**src/rtl/hazard_pkg.sv**
```systemverilog
// Shared types and constants for the pipeline hazard controller.
package hazard_pkg;

    typedef enum logic [1:0] {
        RUN      = 2'd0,
        FLUSH    = 2'd1,
        MEM_WAIT = 2'd2
    } state_t;

    localparam logic [4:0] REG_X0 = 5'd0;

    // Bundle of pipeline-control outputs, driven as one unit per state/case.
    typedef struct packed {
        logic muxsel;
        logic pc_write;
        logic if_id_write;
        logic if_id_flush;
        logic id_ex_write;
    } ctrl_t;

    localparam ctrl_t RUN_OUTS      = '{muxsel: 1'b0, pc_write: 1'b1, if_id_write: 1'b1,
                                        if_id_flush: 1'b0, id_ex_write: 1'b1};
    localparam ctrl_t BUBBLE_OUTS   = '{muxsel: 1'b1, pc_write: 1'b1, if_id_write: 1'b1,
                                        if_id_flush: 1'b1, id_ex_write: 1'b1};
    localparam ctrl_t FREEZE_OUTS   = '{muxsel: 1'b0, pc_write: 1'b0, if_id_write: 1'b0,
                                        if_id_flush: 1'b0, id_ex_write: 1'b0};
    localparam ctrl_t LOAD_USE_OUTS = '{muxsel: 1'b1, pc_write: 1'b0, if_id_write: 1'b0,
                                        if_id_flush: 1'b0, id_ex_write: 1'b1};
    localparam ctrl_t RESET_OUTS    = '{muxsel: 1'b1, pc_write: 1'b0, if_id_write: 1'b0,
                                        if_id_flush: 1'b1, id_ex_write: 1'b1};

    // A load in EX whose destination is read by the instruction in ID.
    function automatic logic load_use(input logic [4:0] rs1, input logic [4:0] rs2,
                                      input logic use_rs1, input logic use_rs2,
                                      input logic [4:0] rd, input logic mem_read);
        return mem_read && (rd != REG_X0) &&
               ((use_rs1 && (rs1 == rd)) || (use_rs2 && (rs2 == rd)));
    endfunction

endpackage

```
**src/rtl/sat_counter.sv**
```systemverilog
// Event counter that sticks at all-ones instead of wrapping.
module sat_counter #(
    parameter int W = 32
) (
    input  logic         clk,
    input  logic         rst,
    input  logic         inc,
    output logic [W-1:0] count
);

    // Count qualifying cycles, holding at the maximum value.
    always_ff @(posedge clk or posedge rst) begin
        if (rst) begin
            count <= '0;
        end else if (inc && (count != '1)) begin
            // NOTE: state registers use non-blocking assignment so every flop samples pre-edge values.
            count <= count + 1'b1;
        end
    end

endmodule

```
**src/rtl/hazard_ctrl.sv**
```systemverilog
// Hazard controller: load-use bubbles, branch flushes and memory-wait freezes
// for a 5-stage RV32 pipeline, with saturating stall/flush counters.
import hazard_pkg::*;

module hazard_ctrl #(
    parameter int FLUSH_CYCLES = 1,
    parameter int TIMEOUT      = 255,
    parameter int CNT_W        = 32
) (
    input  logic             clk,
    input  logic             rst,
    input  logic [4:0]       id_rs1,
    input  logic [4:0]       id_rs2,
    input  logic             id_uses_rs1,
    input  logic             id_uses_rs2,
    input  logic [4:0]       ex_rd,
    input  logic             ex_mem_read,
    input  logic             branch_taken,
    input  logic             dmem_req,
    input  logic             dmem_ready,
    output logic             muxsel,
    output logic             pc_write,
    output logic             if_id_write,
    output logic             if_id_flush,
    output logic             id_ex_write,
    output logic             mem_timeout,
    output logic [CNT_W-1:0] stall_cnt,
    output logic [CNT_W-1:0] flush_cnt
);

    localparam int FLUSH_W = 3;
    localparam int WAIT_W  = 16;

    state_t              state_q, state_d;
    logic [FLUSH_W-1:0]  flush_q, flush_d;
    logic [WAIT_W-1:0]   wait_q, wait_d;
    ctrl_t               outs;
    logic                lu;
    logic                mem_stall;
    logic                timeout_hit;

    assign lu        = load_use(id_rs1, id_rs2, id_uses_rs1, id_uses_rs2, ex_rd, ex_mem_read);
    assign mem_stall = dmem_req && !dmem_ready;

    // Next-state and Mealy control outputs; reset overrides everything.
    always_comb begin
        // NOTE: every signal gets a default first so no path leaves one unassigned (no latches).
        state_d = state_q;
        flush_d = flush_q;
        wait_d  = wait_q;
        outs    = RUN_OUTS;
        unique case (state_q)
            RUN: begin
                if (mem_stall) begin
                    outs    = FREEZE_OUTS;
                    state_d = MEM_WAIT;
                    wait_d  = WAIT_W'(1);
                end else if (branch_taken) begin
                    outs = BUBBLE_OUTS;
                    if (FLUSH_CYCLES > 1) begin
                        state_d = FLUSH;
                        flush_d = FLUSH_W'(FLUSH_CYCLES - 1);
                    end
                end else if (lu) begin
                    outs = LOAD_USE_OUTS;
                end
            end
            FLUSH: begin
                if (mem_stall) begin
                    // The freeze holds the pipeline, so the pending flush is dropped.
                    outs    = FREEZE_OUTS;
                    state_d = MEM_WAIT;
                    wait_d  = WAIT_W'(1);
                    flush_d = '0;
                end else begin
                    outs    = BUBBLE_OUTS;
                    flush_d = flush_q - 1'b1;
                    if (flush_q <= FLUSH_W'(1)) begin
                        state_d = RUN;
                        flush_d = '0;
                    end
                end
            end
            MEM_WAIT: begin
                outs = FREEZE_OUTS;
                if (dmem_ready) begin
                    state_d = RUN;
                end else if (wait_q != WAIT_W'(TIMEOUT)) begin
                    wait_d = wait_q + 1'b1;
                end
            end
            default: begin
                state_d = RUN;
            end
        endcase
        if (rst) begin
            outs = RESET_OUTS;
        end
    end

    assign timeout_hit = (state_d == MEM_WAIT) && (wait_d == WAIT_W'(TIMEOUT));

    // State, sequencing counters and the sticky timeout flag.
    always_ff @(posedge clk or posedge rst) begin
        if (rst) begin
            state_q     <= RUN;
            flush_q     <= '0;
            wait_q      <= '0;
            mem_timeout <= 1'b0;
        end else begin
            state_q     <= state_d;
            flush_q     <= flush_d;
            wait_q      <= wait_d;
            mem_timeout <= mem_timeout || timeout_hit;
        end
    end

    assign muxsel      = outs.muxsel;
    assign pc_write    = outs.pc_write;
    assign if_id_write = outs.if_id_write;
    assign if_id_flush = outs.if_id_flush;
    assign id_ex_write = outs.id_ex_write;

    sat_counter #(.W(CNT_W)) u_stall_cnt (
        .clk   (clk),
        .rst   (rst),
        .inc   (!outs.pc_write),
        .count (stall_cnt)
    );

    sat_counter #(.W(CNT_W)) u_flush_cnt (
        .clk   (clk),
        .rst   (rst),
        .inc   (outs.if_id_flush),
        .count (flush_cnt)
    );

endmodule

```
**config.mk**
```make
export PLATFORM = asap7
export DESIGN_NAME = hazard_ctrl
export DESIGN_NICKNAME = d
export VERILOG_FILES = /design/src/rtl/hazard_pkg.sv /design/src/rtl/sat_counter.sv /design/src/rtl/hazard_ctrl.sv
export SDC_FILE = /design/constraint.sdc
export NUM_CORES = 1
export LEC_CHECK = 0
export BUFFER_PORTS_ARGS = -buffer_cell BUFx2_ASAP7_75t_R
export CORE_ASPECT_RATIO = 0.5
export CORE_MARGIN = 1
export CORE_UTILIZATION = 50
export CORNER = BC
export DETAILED_ROUTE_END_ITERATION = 7
export HOLD_SLACK_MARGIN = 6.0
export MAX_ROUTING_LAYER = M5
export PLACE_DENSITY = 0.75
export SLEW_MARGIN = 20
export SYNTH_ARGS = -nofsm -noshare
export SYNTH_HDL_FRONTEND = slang
export SYNTH_SLANG_ARGS = --single-unit
```
**constraint.sdc**
```tcl
# times in ps, capacitances in fF
create_clock -name clk -period 760 [get_ports clk]
set_clock_uncertainty 15 [all_clocks]
set_input_delay 228 -clock clk [delete_from_list [all_inputs] [get_ports clk]]
set_output_delay 228 -clock clk [all_outputs]
set_load 0.5 [all_outputs]
```
==> flow_metrics.tcl, run 1 <==
set metrics [dict create \
    r2r_start "u_stall_cnt.count[2]" \
    start_kind "primary input" \
    worstRegToRegCells 7 \
    first_pass_iters 3 \
    cts_hold_buf 0 \
    min_path_type "flip-flop to flip-flop" \
    ys_ff_latch 86 \
    initial_core_util_pct 51.9 \
    port_buffers 92 \
    synthCells 484 \
    fin_crit_sh_pct 80.8 \
    final_cell_area_sq_um 82.8 \
    core_sq_um 136 \
    routed_wl_mm 1.28 \
    hold_path_depth 1 \
    grt_usage_pct 10.7 \
    syn_to_final_growth_pct 17.7 \
    io_pins 93 \
    rsz0062_at_grt "false" \
    htree_levels 3 \
    period_minus_slack_ps 614 \
    cts_buffers 9 \
    synth_cell_types 30 \
    fmax_ghz 1.63 \
    clk_latency_ps 49 \
    crit_start "ex_rd[1]" \
    finalSetupTns_ps 0 \
    grt_pass1_vias 4608 \
    wl_per_cell_um 1.76 \
    peakVddDrop_uv 1200 \
    placed_cell_area_sq_um 81.3 \
    worstMarginPinSlew_ps 170 \
    ys_warn_count 1 \
    ant_nets 0 \
    final_util_pct 61.1 \
    gp_congestion 0.564 \
    min_from "mem_timeout" \
    final_max_slew_viol_count 0 \
    cts_tree "done" \
    dp_hpwl_um 989 \
    path_clk_slew_ps 20 \
    nNetsFinal 682 \
    required_ps 517 \
    cts_sinks 86 \
    arrival_ps 371 \
    leakage_nw 44.5 \
    die-area_sq_um 195 \
    grt_max_degree 64 \
    final_common_cell "BUFx2" \
    avgSynthCellArea_sq_um 0.145 \
    max-cap-violations 0 \
    wl_m2_um 466 \
    n_antenna_cell 0 \
    fillers 785 \
    clock-root-buffer "BUFx4" \
    slew_headroom_pct 46.9 \
    drt_iter0_markers 103 \
    drive_gt1_share_pct 32.1 \
    crit_type "primary input to output port" \
    cts_setup_buffers 0 \
    dr_wl_m4_um 108 \
    p_per_area_nw_per_um2 5030 \
    die_y_um 10.4 \
    crit_fanout 3 \
    drc 0 \
    yosysSeqAreaShare_pct 46.3 \
    cts-resized-gates 0 \
    finalHoldViolations 0 \
    overflow 0 \
    grt_pass1_wl_mm 2.11 \
    dr_total_vias 4859 \
    setup_viol 0 \
    final_cell_mix "BUFx2, INVx1, DFFASRHQNx1, TIEHIx1, XNOR2x2" \
    synth_area_sq_um 70.4 \
    routed_via_density 6.71 \
    status "finished clean" \
    end_kind "output port" \
    die_w_um 18.8 \
    wl_m3_um 636 \
    core.rowCount 30 \
    cts.path.max_buffers 2 \
]
## metrics by stage
stage	worst slack [ps]	hold WS [ps]	power [mW]	instances
final	146	22.6	0.417	724
after global routing	143	24.2	0.433	724
after CTS	147	23.1	0.420	724
after detailed placement	146	23.0	0.323	708
after global placement	148	22.3	0.320	708
after floorplan	21.7	20.8	0.288	569
## final timing paths
| check | end | slack [ps] |
|---|---|---|
| worst max-delay path | muxsel | 146 |
| worst min-delay path | mem_timeout | 23 |
| worst max register to register | u_stall_cnt.count[22] | 395 |
| worst min register to register | mem_timeout | 23 |
| max in group asynchronous | u_stall_cnt.count[21] | 434 |
| min in group asynchronous | flush_q[1] | 184 |
## synthesized netlist by cell type
library cell	count	area share, %
OR5x1	16	2.7
AO21x2	2	0.29
AND2x2	17	2.1
NOR2x1	17	2.1
OR2x2	18	2.2
NAND3x1	2	0.46
DFFASRHQNx1	86	46
NOR2x2	1	0.21
OR4x1	35	5.1
NOR3x1	2	0.46
BUFx6f	5	1.0
AO211x2	1	0.33
TIEHIx1	1	0.062
AO221x1	1	0.21
OA21x2	6	0.87
AOI21x1	4	0.66
AND3x1	10	1.2
XNOR2x1	8	2.0
AO21x1	16	2.0
OR3x2	6	0.87
OR3x1	37	4.6
OA211x2	4	0.66
INVx1	93	5.8
XNOR2x2	42	9.6
BUFx2	9	0.93
AND5x1	2	0.33
NAND2x1	11	1.4
XOR2x2	6	1.4
AND4x1	4	0.58
OAI21x1	22	3.6
## critical path, stage by stage
cell,delay (ps)
BUFx2,14
XOR2x2,19
OR4x1,26
OR3x1,23
AO21x1,18
NAND3x1,14
AO21x1,15
BUFx2,13
## layout make-up
type	instances	area, sq um	area share [%]
Clock inverter	6	0.569	0.686
Sequential cell	86	32.6	39.4
Tap cell	60	1.75	2.11
Timing Repair Buffer	93	6.79	8.20
Inverter	93	4.08	4.93
Tie cell	86	3.76	4.54
Clock buffer	10	0.991	1.20
Multi-Input combinational cell	290	32.3	39.0
## logic make-up (layout without fill, tap and decap cells)
logic type / Yosys count / in the layout / synth area share (%)
compound gates: 56 / 56 / 8.66
xor+xnor: 56 / 56 / 12.9
buf+inv: 107 / 202 / 7.75
flops: 86 / 86 / 46.3
other cells: 1 / 86 / 0.0621
simple gates: 178 / 178 / 24.3
## per-layer routing
layer / share of wire [%] / up-vias / GRT usage, %
M6: 0 / 0 / -
M5: 5.0 / 0 / 3.04
M7: 0 / - / -
M1: - / 1853 / -
M4: 8.5 / 82 / 2.61
M3: 50 / 262 / 16.2
M2: 37 / 2662 / 18.3
## power by group
part	internal, mW	switching (mW)
registers	0.167	0.0285
clock network	0.0358	0.0638
logic	0.0690	0.0528
## state kept, by name, summed over array words and instances, names as in the netlist
name,flops
wait_q,16
mem_timeout,1
state_q,2
u_flush_cnt.count,32
flush_q,3
u_stall_cnt.count,32
Power figures use the tool's default switching activity.
==> inputs of run 2 (changes only) <==
--- a/config.mk
+++ b/config.mk
@@ -13,7 +13,7 @@
 export DETAILED_ROUTE_END_ITERATION = 7
 export HOLD_SLACK_MARGIN = 6.0
 export MAX_ROUTING_LAYER = M5
-export PLACE_DENSITY = 0.75
+export PLACE_DENSITY = 0.77
 export SLEW_MARGIN = 20
 export SYNTH_ARGS = -nofsm -noshare
 export SYNTH_HDL_FRONTEND = slang
==> constraint.sdc (replaced) <==
# times in ps, capacitances in fF
create_clock -name clk -period 520 [get_ports clk]
set_clock_uncertainty 15 [all_clocks]
set_input_delay 156 -clock clk [delete_from_list [all_inputs] [get_ports clk]]
set_output_delay 156 -clock clk [all_outputs]
set_load 0.5 [all_outputs]
==> flow_metrics.tcl, run 2 (synthesis gave the netlist of run 1 again) <==
set metrics [dict create \
    top_regs "u_flush_cnt.count x32, u_stall_cnt.count x32, wait_q x16" \
    cts_tree "done" \
    routed_via_density 6.75 \
    finalHoldViolations 0 \
    peakVddDrop_uv 1830 \
    ant_nets 0 \
    start_kind "primary input" \
    cts_hold_buf 0 \
    final_util_pct 61.6 \
    port_buffers 92 \
    grt_usage_pct 10.6 \
    io_pins 93 \
    overflow 0 \
    grt_pass1_vias 4604 \
    rsz0062_at_grt "false" \
    nNetsFinal 683 \
    drt_iter0_markers 152 \
    status "finished clean" \
    arrival_ps 299 \
    hold_end "mem_timeout" \
    worstRegToRegCells 7 \
    setup_viol 0 \
    die-area_sq_um 195 \
    p_per_area_nw_per_um2 7460 \
    finalSetupTns_ps 0 \
    dp_hpwl_um 974 \
    final-instance-count-excl-fill 725 \
    grt_max_degree 87 \
    cts.path.max_buffers 2 \
    worstMarginPinSlew_ps 148 \
    core_sq_um 136 \
    core.rowCount 30 \
    crit_type "primary input to output port" \
    cts_buffers 9 \
    power_mw 0.623 \
    min_path_type "flip-flop to flip-flop" \
    r2r_start "u_stall_cnt.count[2]" \
    leakage_nw 44.9 \
    path_clk_slew_ps 21 \
    clock-root-buffer "BUFx4" \
    n_antenna_cell 0 \
    syn_to_final_growth_pct 18.7 \
    hold_path_depth 1 \
    slew_headroom_pct 53.7 \
    cts_setup_buffers 0 \
    drc 0 \
    crit_fanout 3 \
    initial_core_util_pct 51.9 \
    end_kind "output port" \
    min_from "mem_timeout" \
    htree_levels 3 \
    r2r_slack_ps 161 \
    final_max_slew_viol_count 0 \
    required_ps 349 \
    max-cap-violations 0 \
    die_y_um 10.4 \
    dp_cells 709 \
    fin_crit_sh_pct 90.3 \
    drive_gt1_share_pct 32.2 \
    final_cell_mix "INVx1, BUFx2, DFFASRHQNx1, TIEHIx1, XNOR2x2" \
    die_w_um 18.8 \
    cts-resized-gates 0 \
    grt_pass1_wl_mm 2.08 \
    period_minus_slack_ps 470 \
    clk_latency_ps 50 \
    dr_total_vias 4892 \
    fmax_ghz 2.13 \
    routed_wl_mm 1.26 \
    cts_sinks 86 \
    worstReg2RegEnd "u_stall_cnt.count[4]" \
    first_pass_iters 4 \
    gp_congestion 0.614 \
    wl_per_cell_um 1.74 \
]
## run 2: changes by cell type in the layout (fill, tap and decap cells not counted), sizes merged
cell     change
CKINVDC      +2
BUF          +1
INV          -2
## run 2: final cells by class
class / instances / area (sq um)
Clock buffer: 10 / 1.15
Multi-Input combinational cell: 290 / 32.3
Fill cell: 752 / 52.0
Timing Repair Buffer: 94 / 6.94
Sequential cell: 86 / 32.6
Inverter: 93 / 4.08
Clock inverter: 6 / 1.01
Tie cell: 86 / 3.76
Tap cell: 60 / 1.75
## run 2: per-stage QoR
stage               hold WS, ps  instance area (sq um)  worst slack (ps)
floorplan                  20.8                   74.1              29.9
global placement           22.3                   81.4              52.2
detailed placement         22.7                   81.4              51.0
CTS                        23.4                   83.6              50.8
global route               24.4                   83.6              48.9
finish                     23.5                   83.6              50.4
## run 2: worst max path at each step
| stage | end | startpoint | depth (start not counted) | slack (ps) |
|---|---|---|---|---|
| after CTS | muxsel | ex_rd[4] | 8 | 51 |
| after detailed placement | muxsel | ex_rd[4] | 8 | 51 |
| final | muxsel | ex_rd[4] | 8 | 50 |
| after floorplan | pc_write | rst | 4 | 30 |
| after global routing | muxsel | ex_rd[4] | 8 | 49 |
| after global placement | muxsel | ex_rd[1] | 8 | 52 |
## run 2: report_power, final
part	switching, mW	leakage, nW	total, mW	internal, mW
combinational	0.0769	33.5	0.178	0.101
sequential	0.0416	10.0	0.285	0.244
clock	0.0963	1.38	0.160	0.0636
## run 2: worst max-delay path: stages
cell	delay, ps
BUFx2	14
XOR2x2	20
OR4x1	25
OR3x1	24
AO21x1	18
NAND3x1	13
AO21x1	15
BUFx2	13
## run 2: metal layers
layer	GRT usage, %	wire length [um]	up-vias	share of wire, %
M6	-	0	0	0
M2	17.3	444	2696	35
M4	2.57	107	82	8.5
M1	-	-	1856	-
M7	-	0	-	0
M3	16.7	640	258	51
M5	3.23	67	0	5.3
==> inputs of run 3 (changes only) <==
--- a/config.mk
+++ b/config.mk
@@ -5,15 +5,17 @@
 export SDC_FILE = /design/constraint.sdc
 export NUM_CORES = 1
 export LEC_CHECK = 0
+export ABC_AREA = 1
 export BUFFER_PORTS_ARGS = -buffer_cell BUFx2_ASAP7_75t_R
-export CORE_ASPECT_RATIO = 0.5
+export CORE_ASPECT_RATIO = 1.1
 export CORE_MARGIN = 1
 export CORE_UTILIZATION = 50
 export CORNER = BC
 export DETAILED_ROUTE_END_ITERATION = 7
 export HOLD_SLACK_MARGIN = 6.0
 export MAX_ROUTING_LAYER = M5
-export PLACE_DENSITY = 0.77
+export PLACE_DENSITY = 0.76
+export SETUP_SLACK_MARGIN = 5.0
 export SLEW_MARGIN = 20
 export SYNTH_ARGS = -nofsm -noshare
 export SYNTH_HDL_FRONTEND = slang
==> flow_metrics.tcl, run 3 <==
set metrics [dict create \
    status "finished clean" \
    yosysMostFrequentCell "INVx1" \
    final_cell_mix "INVx1, BUFx2, NOR2x1" \
    finalSetupTns_ps 0 \
    io_pins 93 \
    wl_per_cell_um 1.68 \
    arrival_ps 295 \
    final_common_cell "INVx1" \
    ant_nets 0 \
    slowest_delay_ps 39 \
    die_y_um 15.7 \
    synthCells 639 \
    core_sq_um 168 \
    worstRegToRegCells 10 \
    synth_area_leaders "DFFASRHQNx1, NOR2x1, NAND2x1, XOR2x2, INVx1" \
    synth_top_area_cell "DFFASRHQNx1" \
    nNetsFinal 843 \
    core.rowCount 50 \
    drc 0 \
    crit_type "primary input to output port" \
    n_antenna_cell 0 \
    avgSynthCellArea_sq_um 0.134 \
    r2r_slack_ps 181 \
    synth_cell_types 35 \
    port_buffers 92 \
    initial_core_util_pct 51.0 \
    dp_cells 909 \
    grt_pass1_wl_mm 2.59 \
    htree_levels 3 \
    syn_to_final_growth_pct 16.7 \
    r2r_start "state_q[1]" \
    synth_top_area_share_pct 38.1 \
    min_path_type "flip-flop to flip-flop" \
    ys.flop_type "DFFASRHQNx1" \
    grt_max_degree 45 \
    max-cap-violations 0 \
    die-area_sq_um 228 \
    end_kind "output port" \
    drive_gt1_share_pct 26.1 \
    cts-resized-gates 0 \
    cts_tree "done" \
    fin_crit_sh_pct 89.7 \
    leakage_nw 52.5 \
    top_regs "u_flush_cnt.count x32, u_stall_cnt.count x32, wait_q x16" \
    grt_pass1_vias 5626 \
    drt_iter0_markers 156 \
    synth_area_sq_um 85.6 \
    cts_hold_buf 0 \
    ys_ff_latch 86 \
    cts_sinks 86 \
    first_pass_iters 3 \
    p_per_area_nw_per_um2 5910 \
    dr_total_vias 5688 \
    synth.cells.most_frequent "INVx1, NOR2x1, DFFASRHQNx1" \
    setup_viol 0 \
    power_mw 0.590 \
    overflow 0 \
    crit_fanout 7 \
    grt_usage_pct 11.3 \
    critPathMostFrequentCell "INVx1" \
    final_max_slew_viol_count 0 \
    required_ps 349 \
    cts_setup_buffers 0 \
    routed_via_density 6.15 \
    dp_hpwl_mm 1.23 \
    final-instance-count-excl-fill 925 \
    clock-root-buffer "BUFx4" \
    fmax_ghz 2.15 \
    worstMarginPinSlew_ps 116 \
    cts_buffers 9 \
    period_minus_slack_ps 466 \
    slew_headroom_pct 63.8 \
    peakVddDrop_uv 1690 \
    path_clk_slew_ps 21 \
    ys_warn_count 1 \
    async_reset_ff_share_pct 100 \
    cp_slowest_cell "AND3x1" \
    start_kind "primary input" \
    hold_end "mem_timeout" \
    gp_congestion 0.610 \
    worstReg2RegEnd "u_stall_cnt.count[5]" \
    clk_latency_ps 50 \
    routed_wl_mm 1.56 \
    hold_path_depth 1 \
    path_cells "BUFx2 > INVx1 > AND3x1 > INVx1 > AND3x1 > INVx1 > AOI21x1 > BUFx2" \
    die_w_um 14.5 \
    min_from "mem_timeout" \
    yosysSeqAreaShare_pct 38.1 \
    cts.path.max_buffers 2 \
    finalHoldViolations 0 \
    rsz0062_at_grt "false" \
    final_util_pct 59.6 \
]
[run 3: final cells by class]
type / count / area (sq um)
clock buffer: 10 / 1.09
clock inverter: 6 / 0.539
fill: 891 / 67.8
inverter: 117 / 5.31
multi-input combinational: 422 / 46.3
sequential: 86 / 32.6
tap: 100 / 2.92
tie: 86 / 3.76
timing repair buffer: 98 / 7.35
[run 3: stage by stage]
| step | worst slack [ps] | hold slack [ps] | area, sq um |
|---|---|---|---|
| finish | 53.8 | 22.5 | 99.9 |
| detailed placement | 55.3 | 22.4 | 98.3 |
| global placement | 60.1 | 21.8 | 98.3 |
| floorplan | 33.3 | 20.8 | 89.3 |
| global route | 47.2 | 24.1 | 99.9 |
| CTS | 54.8 | 22.5 | 99.9 |
[run 3: how the worst max path moves through the flow]
stage / from / endpoint / slack, ps / depth (start not counted)
after global routing: dmem_ready / if_id_write / 47 / 8
after floorplan: rst / if_id_flush / 33 / 5
final: dmem_ready / pc_write / 54 / 8
after detailed placement: dmem_ready / pc_write / 55 / 8
after CTS: dmem_ready / pc_write / 55 / 8
after global placement: dmem_ready / pc_write / 60 / 8
[run 3: layer usage]
| layer | routed length [um] | vias to the layer above | GRT usage [%] |
|---|---|---|---|
| M3 | 792 | 258 | 18.5 |
| M6 | 0 | 0 | - |
| M2 | 595 | 3130 | 18.6 |
| M7 | 0 | - | - |
| M4 | 132 | 46 | 3.05 |
| M1 | - | 2254 | - |
| M5 | 37 | 0 | 1.78 |
[run 3: cell families after synthesis]
logic type,after synthesis,synth area share (%)
XOR/XNOR,44,8.28
AND/OR/NAND/NOR,279,32.8
buffers and inverters,130,7.70
other,1,0.0511
AO/OA/AOI/OAI,99,13.0
flip-flops,86,38.1
[run 3: power breakdown]
group          switching, mW  total [mW]  internal [mW]
logic                  0.103       0.195         0.0916
clock network         0.0931       0.151         0.0580
registers             0.0297       0.244          0.215
[run 3: critical path: cells and delay by family]
kind	cells	cell delay [ps]
buffers and inverters	5	70
AOI/OAI and AO/OA	1	10
and+or+nand+nor	2	58
